--- config.mk ---
export PLATFORM = asap7
export DESIGN_NAME = masked_accum_seq_flat
export DESIGN_NICKNAME = d
export VERILOG_FILES = /design/src/rtl/masked_accum_seq_if.sv /design/src/rtl/masked_accum_seq.sv /design/src/flat_wrapper.sv
export SDC_FILE = /design/constraint.sdc
export NUM_CORES = 1
export LEC_CHECK = 0
export BUFFER_PORTS_ARGS = -buffer_cell BUFx4_ASAP7_75t_R
export CAP_MARGIN = 20
export CORE_MARGIN = 1
export CORE_UTILIZATION = 44
export CORNER = BC
export DETAILED_ROUTE_END_ITERATION = 10
export PLACE_DENSITY = 0.67
export SLEW_MARGIN = 0
export SYNTH_ARGS = -nofsm -noshare
export SYNTH_HDL_FRONTEND = slang
export SYNTH_SLANG_ARGS = --single-unit
--- constraint.sdc ---
# times in ps, capacitances in fF
create_clock -name clk -period 600 [get_ports clk]
set_input_delay 60 -clock clk [delete_from_list [all_inputs] [get_ports clk]]
set_output_delay 60 -clock clk [all_outputs]
set_load 3 [all_outputs]
--- src/rtl/masked_accum_seq_if.sv ---
// Sample/result bundle for masked_accum_seq: the source drives the master side,
// the accumulator sits on the slave side.
interface masked_accum_seq_if #(
    parameter int unsigned DW    = 4,
    parameter int unsigned AW    = 12,
    parameter int unsigned FRAME = 128
);
    localparam int unsigned CW = $clog2(FRAME + 1);

    logic          start_i;
    logic          in_valid_i;
    logic [DW-1:0] in_data_i;
    logic [DW-1:0] in_mask_i;
    logic          busy_o;
    logic [CW-1:0] count_o;
    logic [AW-1:0] out_sum_o;
    logic          out_valid_o;
    logic          overflow_o;

    modport slave (
        input  start_i, in_valid_i, in_data_i, in_mask_i,
        output busy_o, count_o, out_sum_o, out_valid_o, overflow_o
    );

    modport master (
        output start_i, in_valid_i, in_data_i, in_mask_i,
        input  busy_o, count_o, out_sum_o, out_valid_o, overflow_o
    );
endinterface

--- src/rtl/masked_accum_seq.sv ---
// Frame accumulator of masked samples: one-stage input register feeding an AW-bit
// accumulator, with wrap or saturate arithmetic and a sticky overflow flag.
module masked_accum_seq #(
    parameter int unsigned DW    = 4,
    parameter int unsigned AW    = 12,
    parameter int unsigned FRAME = 128,
    parameter bit          SAT   = 1'b0
) (
    input  logic               clk,
    input  logic               rst,
    masked_accum_seq_if.slave  bus
);
    localparam int unsigned CW = $clog2(FRAME + 1);

    typedef enum logic [1:0] {
        S_IDLE  = 2'd0,
        S_ACC   = 2'd1,
        S_FLUSH = 2'd2
    } state_e;

    state_e        state_q, state_d;
    logic [AW-1:0] acc_q, acc_d;
    logic [AW-1:0] stage_q, stage_d;
    logic          stage_vld_q, stage_vld_d;
    logic [CW-1:0] count_q, count_d;
    logic [AW-1:0] sum_q, sum_d;
    logic          valid_q, valid_d;
    logic          ovf_q, ovf_d;

    logic [AW:0]   add_ext;
    logic [AW-1:0] acc_add;
    logic          carry;
    logic          frame_full;

    // One extra bit catches the carry out of the accumulator.
    always_comb begin
        add_ext = {1'b0, acc_q} + {1'b0, stage_q};
        carry   = stage_vld_q & add_ext[AW];
        acc_add = (add_ext[AW] && SAT) ? {AW{1'b1}} : add_ext[AW-1:0];
    end

    assign frame_full = (count_q == CW'(FRAME));

    // NOTE: every next-state signal gets its default first, so no path leaves one
    // unassigned and no latch can be inferred.
    always_comb begin
        state_d     = state_q;
        acc_d       = acc_q;
        stage_d     = stage_q;
        stage_vld_d = 1'b0;
        count_d     = count_q;
        sum_d       = sum_q;
        valid_d     = 1'b0;
        ovf_d       = ovf_q;

        if (state_q != S_IDLE && stage_vld_q) begin
            acc_d = acc_add;
            if (carry) ovf_d = 1'b1;
        end

        unique case (state_q)
            S_IDLE: begin
                if (bus.start_i) begin
                    state_d = S_ACC;
                    acc_d   = '0;
                    count_d = '0;
                    ovf_d   = 1'b0;
                end
            end
            S_ACC: begin
                // The last accepted sample drains through the adder before FLUSH.
                if (frame_full) begin
                    state_d = S_FLUSH;
                end else if (bus.in_valid_i) begin
                    stage_d     = {{(AW-DW){1'b0}}, bus.in_data_i & bus.in_mask_i};
                    stage_vld_d = 1'b1;
                    count_d     = count_q + CW'(1);
                end
            end
            S_FLUSH: begin
                sum_d   = stage_vld_q ? acc_add : acc_q;
                valid_d = 1'b1;
                state_d = S_IDLE;
            end
            default: state_d = S_IDLE;
        endcase
    end

    // NOTE: state updates use non-blocking assignments so every register samples
    // the pre-edge values of its neighbours, regardless of statement order.
    always_ff @(posedge clk or posedge rst) begin
        if (rst) begin
            state_q     <= S_IDLE;
            acc_q       <= '0;
            stage_q     <= '0;
            stage_vld_q <= 1'b0;
            count_q     <= '0;
            sum_q       <= '0;
            valid_q     <= 1'b0;
            ovf_q       <= 1'b0;
        end else begin
            state_q     <= state_d;
            acc_q       <= acc_d;
            stage_q     <= stage_d;
            stage_vld_q <= stage_vld_d;
            count_q     <= count_d;
            sum_q       <= sum_d;
            valid_q     <= valid_d;
            ovf_q       <= ovf_d;
        end
    end

    assign bus.busy_o      = (state_q != S_IDLE);
    assign bus.count_o     = count_q;
    assign bus.out_sum_o   = sum_q;
    assign bus.out_valid_o = valid_q;
    assign bus.overflow_o  = ovf_q;
endmodule
--- src/flat_wrapper.sv ---
// flat-port wrapper written by rule: the top's interface ports become plain ports
module masked_accum_seq_flat 
#(
    parameter int unsigned DW    = 4,
    parameter int unsigned AW    = 12,
    parameter int unsigned FRAME = 128,
    parameter bit          SAT   = 1'b0
)
  (clk, rst, bus_start_i, bus_in_valid_i, bus_in_data_i, bus_in_mask_i, bus_busy_o, bus_count_o, bus_out_sum_o, bus_out_valid_o, bus_overflow_o);
  masked_accum_seq_if #(.DW(DW), .AW(AW), .FRAME(FRAME)) bus_i ();
  input  logic clk;
  input  logic rst;
  input wire logic [$bits(bus_i.start_i)-1:0] bus_start_i;
  input wire logic [$bits(bus_i.in_valid_i)-1:0] bus_in_valid_i;
  input wire logic [$bits(bus_i.in_data_i)-1:0] bus_in_data_i;
  input wire logic [$bits(bus_i.in_mask_i)-1:0] bus_in_mask_i;
  output wire logic [$bits(bus_i.busy_o)-1:0] bus_busy_o;
  output wire logic [$bits(bus_i.count_o)-1:0] bus_count_o;
  output wire logic [$bits(bus_i.out_sum_o)-1:0] bus_out_sum_o;
  output wire logic [$bits(bus_i.out_valid_o)-1:0] bus_out_valid_o;
  output wire logic [$bits(bus_i.overflow_o)-1:0] bus_overflow_o;
  assign bus_i.start_i = bus_start_i;
  assign bus_i.in_valid_i = bus_in_valid_i;
  assign bus_i.in_data_i = bus_in_data_i;
  assign bus_i.in_mask_i = bus_in_mask_i;
  assign bus_busy_o = bus_i.busy_o;
  assign bus_count_o = bus_i.count_o;
  assign bus_out_sum_o = bus_i.out_sum_o;
  assign bus_out_valid_o = bus_i.out_valid_o;
  assign bus_overflow_o = bus_i.overflow_o;
  masked_accum_seq #(.DW(DW), .AW(AW), .FRAME(FRAME), .SAT(SAT)) u_core (.clk(clk), .rst(rst), .bus(bus_i));
endmodule
Yosys cells after proc, flatten, opt, wreduce, memory -nomap -nowiden
Cells that the tools add are included.
{"block": "word_totals", "reg_bits": 41, "wordCells": 46, "output_inout_bits": 23}
{"block": "classes", "n_bitwise": 3, "n_eq_ne": 7, "n_mux": 19, "n_reduce_logical": 7, "add_sub_neg": 2}
{"operator": "2-to-1 mux 12 bit", "count": 4}
{"operator": "2-to-1 mux 8 bit", "count": 3}
{"operator": "case mux 8 bit (2 select lines)", "count": 1}
{"operator": "adder 12 x 4 -> 13 bit", "count": 1}
{"operator": "adder 8 x 1 -> 8 bit (second input constant)", "count": 1}
{"operator": "== test 8 bit (second input constant)", "count": 1}
{"operator": "2-to-1 mux 1 bit", "count": 8}
{"operator": "inequality test 2 bit (second input constant)", "count": 3}
{"operator": "bitwise AND 4 bit", "count": 1}
{"operator": "2-to-1 mux 2 bit", "count": 2}
{"operator": "case mux 2 bit (2 select lines)", "count": 1}
{"operator": "AND reduction 4 bit", "count": 1}
{"operator": "nonzero test 2 bit", "count": 2}
{"operator": "AND reduction 3 bit", "count": 1}
{"operator": "== test 2 x 1 -> 1 bit (second input constant)", "count": 1}
{"operator": "== test 2 bit (second input constant)", "count": 1}
{"operator": "zero test 2 bit", "count": 1}
{"operator": "inequality test 2 x 1 -> 1 bit (second input constant)", "count": 1}
{"operator": "AND reduction 2 bit", "count": 1}
{"operator": "bitwise AND 1 bit", "count": 1}
{"operator": "logical AND 1 bit", "count": 1}
{"operator": "inverter 1 bit", "count": 1}

Longest topological paths before layout
Gate-level depths: netlist of run 1.
{"block": "logic_depth", "word_depth": 6, "ltp_mapped": 9}

Least setup slack after synthesis of run 1
Ideal clock, no wire load.
{"block": "synth_timing", "path_type": "register to register", "from": "register u_core.stage_q[0]", "to": "register u_core.acc_q[11]", "required_ps": 585.3, "arrival_ps": 219.5, "slack_ps": 365.8, "path_stages_with_launch": 10, "setup_time_ps": 14.7, "cell_sequence": "DFFASRHQNx1 BUFx2 NOR2x1 FAx1 OA22x2 AO211x2 BUFx3 OR2x2 AO21x1 OA21x2"}
{"block": "synth_via", "elab_chain_len": 4}
{"item": "start, declared", "line": "masked_accum_seq.sv:23", "rtl": "logic [AW-1:0] stage_q, stage_d;"}
{"item": "start signal, assigned", "line": "masked_accum_seq.sv:104", "rtl": "stage_q <= stage_d;"}
{"item": "adder 12 x 4 -> 13 bit *", "line": "masked_accum_seq.sv:37", "rtl": "add_ext = {1'b0, acc_q} + {1'b0, stage_q};"}
{"item": "2-to-1 mux 12 bit *", "line": "masked_accum_seq.sv:56", "rtl": "if (state_q != S_IDLE && stage_vld_q) begin"}
{"item": "2-to-1 mux 12 bit", "line": "masked_accum_seq.sv:63", "rtl": "if (bus.start_i) begin"}
{"item": "2-to-1 mux 12 bit *", "line": "masked_accum_seq.sv:61", "rtl": "unique case (state_q)"}
{"item": "via u_core.acc_d[11]", "line": "masked_accum_seq.sv:22", "rtl": "logic [AW-1:0] acc_q, acc_d;"}
{"item": "end signal, assigned", "line": "masked_accum_seq.sv:94", "rtl": "acc_q <= '0;"}
{"item": "end signal, assigned", "line": "masked_accum_seq.sv:103", "rtl": "acc_q <= acc_d;"}
{"item": "end, declared", "line": "masked_accum_seq.sv:22"}
Mark *: on every way through the listed nets, which the timed path passes. The rest lies on a longest branch.
A chain may end at the register's enable or synchronous reset.

Final worst setup path of run 1
{"block": "layout_timing", "from": "register u_core.stage_q[0]", "to": "register u_core.sum_q[8] (netlist: u_core.bus.out_sum_o[8])"}
{"block": "layout_via", "elab_chain_len": 2}
{"item": "adder 12 x 4 -> 13 bit", "line": "masked_accum_seq.sv:37"}
{"item": "2-to-1 mux 12 bit", "line": "masked_accum_seq.sv:81", "rtl": "sum_d = stage_vld_q ? acc_add : acc_q;"}
{"item": "end signal, assigned", "line": "masked_accum_seq.sv:107", "rtl": "sum_q <= sum_d;"}
{"item": "end, declared", "line": "masked_accum_seq.sv:26", "rtl": "logic [AW-1:0] sum_q, sum_d;"}
No other way between the ends.

==> flow_metrics.tcl, run 1 <==
set metrics [dict create \
    power.total_mw 0.3863 \
    cts_root_buffer "BUFx2" \
    grt-busiest-layer "M2" \
    wl_per_cell_um 1.462 \
    route.m3.wl_um 262 \
    setup_viol 0 \
    cts_buffers 5 \
    fp-row-count 32 \
    synthDistinctLibCells 36 \
    cts_tree "built" \
    synth.ff_latch_count 41 \
    powerDensity_nw_per_um2 9326 \
    synthToLayoutAreaGrowth_pct 19.98 \
    ios 35 \
    r2r_end "u_core.bus.out_sum_o[8]" \
    vias_per_cell 6.005 \
    place_ws_ps 352.5 \
    cts_sinks 41 \
    yosysSeqAreaShare_pct 45.02 \
    diodes 0 \
    min_to "u_core.bus.out_sum_o[4]" \
    nets 327 \
    syn_avg_cell_area_sq_um 0.1398 \
    synth_compound_area_share_pct 20.57 \
    maxClockFrequency_mhz 3953 \
    crit_path_start_kind "flop" \
    crit_arrival_ps 280 \
    min_period_over_period_pct 42.16 \
    gr-usage-m3_pct 11.75 \
    path_clk_slew_ps 30 \
    holdPathStages 1 \
    finalHoldViolations 0 \
    reg2reg_depth 7 \
    skew_ps 3.547 \
    synth-simple-area-share_pct 19.09 \
    syn_inst 247 \
    mostFrequentLayoutCells "DFFASRHQNx1, TIEHIx1, INVx1, BUFx4, AO21x1" \
    yosysWarnings 1 \
    cts_hold_buffers 0 \
    grt_util_all_layers_pct 6.029 \
    fin_tns_setup_ps 0 \
    hold_start "u_core.bus.out_sum_o[4]" \
    wirelength_um 554 \
    ant_nets 0 \
    setup_ws_ps 347.0 \
    hpwl_um 423 \
    htreeDepth 2 \
    p_leak_nw 20.85 \
    ctsResizeCount 0 \
    cp.required_ps 627 \
    syn_area_sq_um 34.53 \
    min_period_ps 253.0 \
    rsz0062_at_grt "false" \
    cap_violations 0 \
    cp_max_fo 15 \
    clockBufferDepth 2 \
    cp-end-kind "flop" \
    m2_length_um 244 \
    synth-xor-area-share_pct 5.110 \
    dieArea_sq_um 117.9 \
    drive_above_1_share_pct 29.52 \
    drt_iter0_markers 52 \
    status "complete, no violations" \
    vias 2276 \
    grt_util_m2_pct 14.02 \
    min-delay-path-class "reg -> reg" \
    clk_latency_ps 40 \
    rrSetupSlack_ps 347 \
    final_max_slew_viol_count 0 \
    portBuffers 34 \
    grt.overflow.total 0 \
    initial_core_util_pct 45.40 \
    slew_headroom_pct 58.37 \
    remaining_drc_errors 0 \
    grt_pass1_vias 2175 \
    gp_congestion 0.5328 \
    grt_pass1_wl_um 969 \
    die_x_um 10.86 \
    wl_m4_um 36 \
    synth_comb_area_leader "compound AO/OA/AOI/OAI gates" \
    worstReg2RegStart "u_core.stage_q[0]" \
    max-vdd-ir-drop_mv 2.091 \
    grt_max_degree 23 \
    core_area_sq_um 76.05 \
    post-cts-setup-buffers 0 \
    crit_type "reg -> reg" \
    synth-adder-area-share_pct 1.351 \
    worst_pin_slew_ps 133.2 \
    grt_use_m4_pct 2.207 \
    fp.dieH_um 10.86 \
    dr.pass1.iters 3 \
]
-- final cells by class --
class,instances,area (sq um)
Multi-Input combinational cell,151,15.92
Clock buffer,6,0.5978
Inverter,39,1.823
Tie cell,41,1.793
Fill cell,438,34.63
Timing Repair Buffer,35,3.732
Tap cell,64,1.866
Sequential cell,41,15.54
Clock inverter,2,0.1458
-- synthesized netlist by cell type (all sizes together) --
cell	number	share of area (%)
INV	39	5.3
BUF	15	3.5
OR4	5	1.5
AND3	15	3.8
OA211	2	0.68
OR3	17	4.3
OAI22	1	0.42
NAND3	1	0.46
AO21	26	6.6
OA22	1	0.42
XOR2	2	0.93
AOI211	2	1.0
AO211	1	0.68
AND2	14	3.5
TIEHI	1	0.13
FA	1	0.59
OR2	6	1.6
OAI21	18	6.1
AO32	1	0.34
OA21	9	2.7
OR5	1	0.34
NOR2	4	1.0
AND5	2	0.68
AOI21	3	1.0
AO31	1	0.68
NAND2	6	1.5
XNOR2	9	4.2
MAJ	2	0.76
DFFASRHQN	41	45
AND4	1	0.30
-- through the flow --
step                hold slack (ps)  utilization [%]  cell area [sq um]  instances
finish                        39.15            54.47              41.42        379
global route                  40.59            54.47              41.42        379
CTS                           39.00            54.47              41.42        379
detailed placement            38.27            53.49              40.68        371
global placement              38.10            53.14              40.42        370
floorplan                     36.87                -              36.28        287
-- power by group --
part | internal (mW) | switching (mW) | total [mW]
clock | 0.0245 | 0.0357 | 0.0602
sequential | 0.110 | 0.0396 | 0.150
combinational | 0.0924 | 0.0840 | 0.176
-- sequential cells by signal, indices dropped and copies added, names as in the netlist --
name and cells:
u_core.bus.out_sum_o 12, u_core.bus.out_valid_o 1, u_core.bus.count_o 8, u_core.bus.overflow_o 1
u_core.state_q 2, u_core.acc_q 12, u_core.stage_vld_q 1, u_core.stage_q 4
-- logic make-up (layout without fill, tap and decap cells) --
family	Yosys count	after routing
DFF	41	41
AOI/OAI and AO/OA	65	65
xor gates and xnor gates	11	11
adders and majority gates	3	3
other	1	41
buffers and inverters	54	82
and+or+nand+nor	72	72
-- critical path, cell delays in order (launching register included) --
cell         delay [ps]
DFFASRHQNx1          65
NOR2x1               16
FAx1                 28
OA22x2               27
AO211x2              32
OR4x1                32
XOR2x2               25
AO21x1               13
-- layer usage --
metal,vias up,part of all wire (%)
M1,907,-
M2,1277,44
M4,14,6.5
M6,0,0
M7,-,0
M3,78,47
M5,0,2.0
-- worst max path at each step --
stage                            startpoint                 endpoint  slack [ps]  cells past startpoint
after global placement    u_core.stage_q[0]  u_core.bus.out_sum_o[8]         354                      7
after floorplan           u_core.stage_q[0]         u_core.acc_q[11]         366                      9
final                     u_core.stage_q[0]  u_core.bus.out_sum_o[8]         347                      7
after CTS                 u_core.stage_q[0]  u_core.bus.out_sum_o[8]         347                      7
after detailed placement  u_core.stage_q[0]  u_core.bus.out_sum_o[8]         352                      7
after global routing      u_core.stage_q[0]  u_core.bus.out_sum_o[8]         341                      7
(Power assumes the default switching activity.)
==> run 2: changes to the inputs <==
--- a/config.mk
+++ b/config.mk
@@ -5,6 +5,7 @@
 export SDC_FILE = /design/constraint.sdc
 export NUM_CORES = 1
 export LEC_CHECK = 0
+export ABC_AREA = 1
 export BUFFER_PORTS_ARGS = -buffer_cell BUFx4_ASAP7_75t_R
 export CAP_MARGIN = 20
 export CORE_MARGIN = 1
==> constraint.sdc (replaced) <==
# times in ps, capacitances in fF
create_clock -name clk -period 240 [get_ports clk]
set_input_delay 24 -clock clk [delete_from_list [all_inputs] [get_ports clk]]
set_output_delay 24 -clock clk [all_outputs]
set_load 3 [all_outputs]
==> flow_metrics.tcl, run 2 <==
set metrics [dict create \
    htreeDepth 2 \
    skew_ps 3.412 \
    hpwl_um 472.4 \
    syn_avg_cell_area_sq_um 0.1394 \
    grt_util_all_layers_pct 6.532 \
    dieArea_sq_um 122.3 \
    clk_latency_ps 40 \
    synthDistinctLibCells 30 \
    p_leak_nw 22.85 \
    crit_arrival_ps 256 \
    fp-row-count 33 \
    crit_path_start_kind "flop" \
    status "complete, no violations" \
    setup_viol 0 \
    yosysWarnings 1 \
    cap_violations 0 \
    grt_pass1_wl_um 1040 \
    max-vdd-ir-drop_mv 4.234 \
    syn_area_sq_um 36.10 \
    synthFlopType "DFFASRHQNx1" \
    path_clk_slew_ps 26 \
    synthToLayoutAreaGrowth_pct 23.95 \
    async_flop_share_pct 100.0 \
    fp.dieH_um 11.06 \
    placed_area_sq_um 43.62 \
    ant_nets 0 \
    design_area_sq_um 44.75 \
    vias_per_cell 5.870 \
    wl_m4_um 49 \
    min_period_over_period_pct 95.20 \
    synth.ff_latch_count 41 \
    cp_max_fo 6 \
    yosys-top-cells-count "DFFASRHQNx1, INVx1, AO21x1" \
    gp_congestion 0.5526 \
    cts_buffers 5 \
    die_x_um 11.06 \
    cts_sinks 41 \
    cts_tree "built" \
    top_layer "M5" \
    synth_top_area_share_pct 43.05 \
    slew_headroom_pct 70.88 \
    m2_length_um 241 \
    ys_top_cells_by_area "DFFASRHQNx1, AO21x1, OAI21x1" \
    dr.pass1.iters 2 \
    regArea_sq_um 15.54 \
    wl_per_cell_um 1.510 \
    synth_top_area_cell "DFFASRHQNx1" \
    drive_above_1_share_pct 27.71 \
    multi_input_area_sq_um 17.73 \
    cts_root_buffer "BUFx2" \
    portBuffers 34 \
    min_period_ps 228.5 \
    final_max_slew_viol_count 0 \
    power.total_mw 0.7691 \
    num-fill-cells 451 \
    powerDensity_nw_per_um2 17190 \
    wirelength_um 628 \
    clockBufferDepth 2 \
    cp-end-kind "flop" \
    min-delay-path-class "in -> reg" \
    mostFrequentLayoutCells "INVx1, DFFASRHQNx1, TIEHIx1, BUFx4, AO21x1" \
    ios 35 \
    syn_inst 259 \
    yosysSeqAreaShare_pct 43.05 \
    diodes 0 \
    ctsResizeCount 0 \
    place_ws_ps 11.38 \
    rsz0062_at_grt "false" \
    crit_type "reg -> reg" \
    grt.overflow.total 0 \
    worst_pin_slew_ps 93.19 \
    final_util_pct 55.69 \
    core_area_sq_um 80.35 \
    grt_pass1_vias 2341 \
    cp.required_ps 267 \
    maxClockFrequency_mhz 4377 \
    remaining_drc_errors 0 \
    vias 2442 \
    drt_iter0_markers 55 \
    fin_tns_setup_ps 0 \
    setup_ws_ps 11.52 \
    initial_core_util_pct 44.93 \
    grt_max_degree 42 \
    route.m3.wl_um 323 \
    nets 363 \
    finalHoldViolations 0 \
]
## run 2: cell families (layout without fill, tap and decap cells)
logic type / after synthesis / count (layout) / synth area share [%]
other cells: 1 / 41 / 0.1212
compound gates: 82 / 82 / 24.35
buf+inv: 54 / 105 / 7.714
fa+ha+maj: 1 / 1 / 0.5654
xor+xnor: 10 / 10 / 4.443
flops: 41 / 41 / 43.05
simple gates: 70 / 70 / 19.75
## run 2: metal layers
metal  vias to the layer above  GRT usage [%]
M3                          99          14.05
M2                        1354          13.81
M7                           -              0
M1                         972              -
M5                           0          1.468
M6                           0              0
M4                          17          2.398
## run 2: metrics by stage
stage,hold slack [ps],std cells
floorplan,26.92,299
global placement,39.24,403
detailed placement,39.43,403
CTS,0.5830,410
global route,9.587,416
finish,11.44,416
## run 2: layout make-up
type | instances | share of cell area, %
Clock buffer | 7 | 1.369
Inverter | 49 | 5.311
Multi-Input combinational cell | 163 | 39.62
Sequential cell | 41 | 34.73
Tap cell | 66 | 4.301
Tie cell | 41 | 4.008
Timing Repair Buffer | 49 | 10.65
## run 2: repair_timing
action / CTS / global route
setup buffers: 0 / 5
hold buffers: 0 / 1
setup endpoints to repair: 0 / 1
endpoints found under the hold margin: 0 / 1
## run 2: worst paths after layout
path	start	end	slack, ps	cells past startpoint
max in group asynchronous	rst	u_core.bus.count_o[7]	201	3
worst max register to register	u_core.acc_q[1]	u_core.bus.out_sum_o[11]	12	10
worst min-delay path	bus_in_mask_i[3]	u_core.stage_q[3]	11	3
min in group asynchronous	rst	u_core.stage_q[2]	16	3
worst max-delay path	u_core.acc_q[1]	u_core.bus.out_sum_o[11]	12	10
worst min register to register	u_core.bus.out_sum_o[4]	u_core.bus.out_sum_o[4]	40	1
## run 2: critical path: stages, from the launching register on
cell         delay [ps]
DFFASRHQNx1          42
INVx1                19
FAx1                 26
AOI21x1              21
NOR2x1               14
AOI21x1              25
NAND2x2              15
BUFx3                18
OAI21x1              13
AOI21x1              11
OAI21x1              10
## run 2: where the power goes
group	internal [mW]	switching [mW]
registers	0.237	0.0524
logic	0.157	0.189
clock network	0.0523	0.0817
total	0.446	0.323
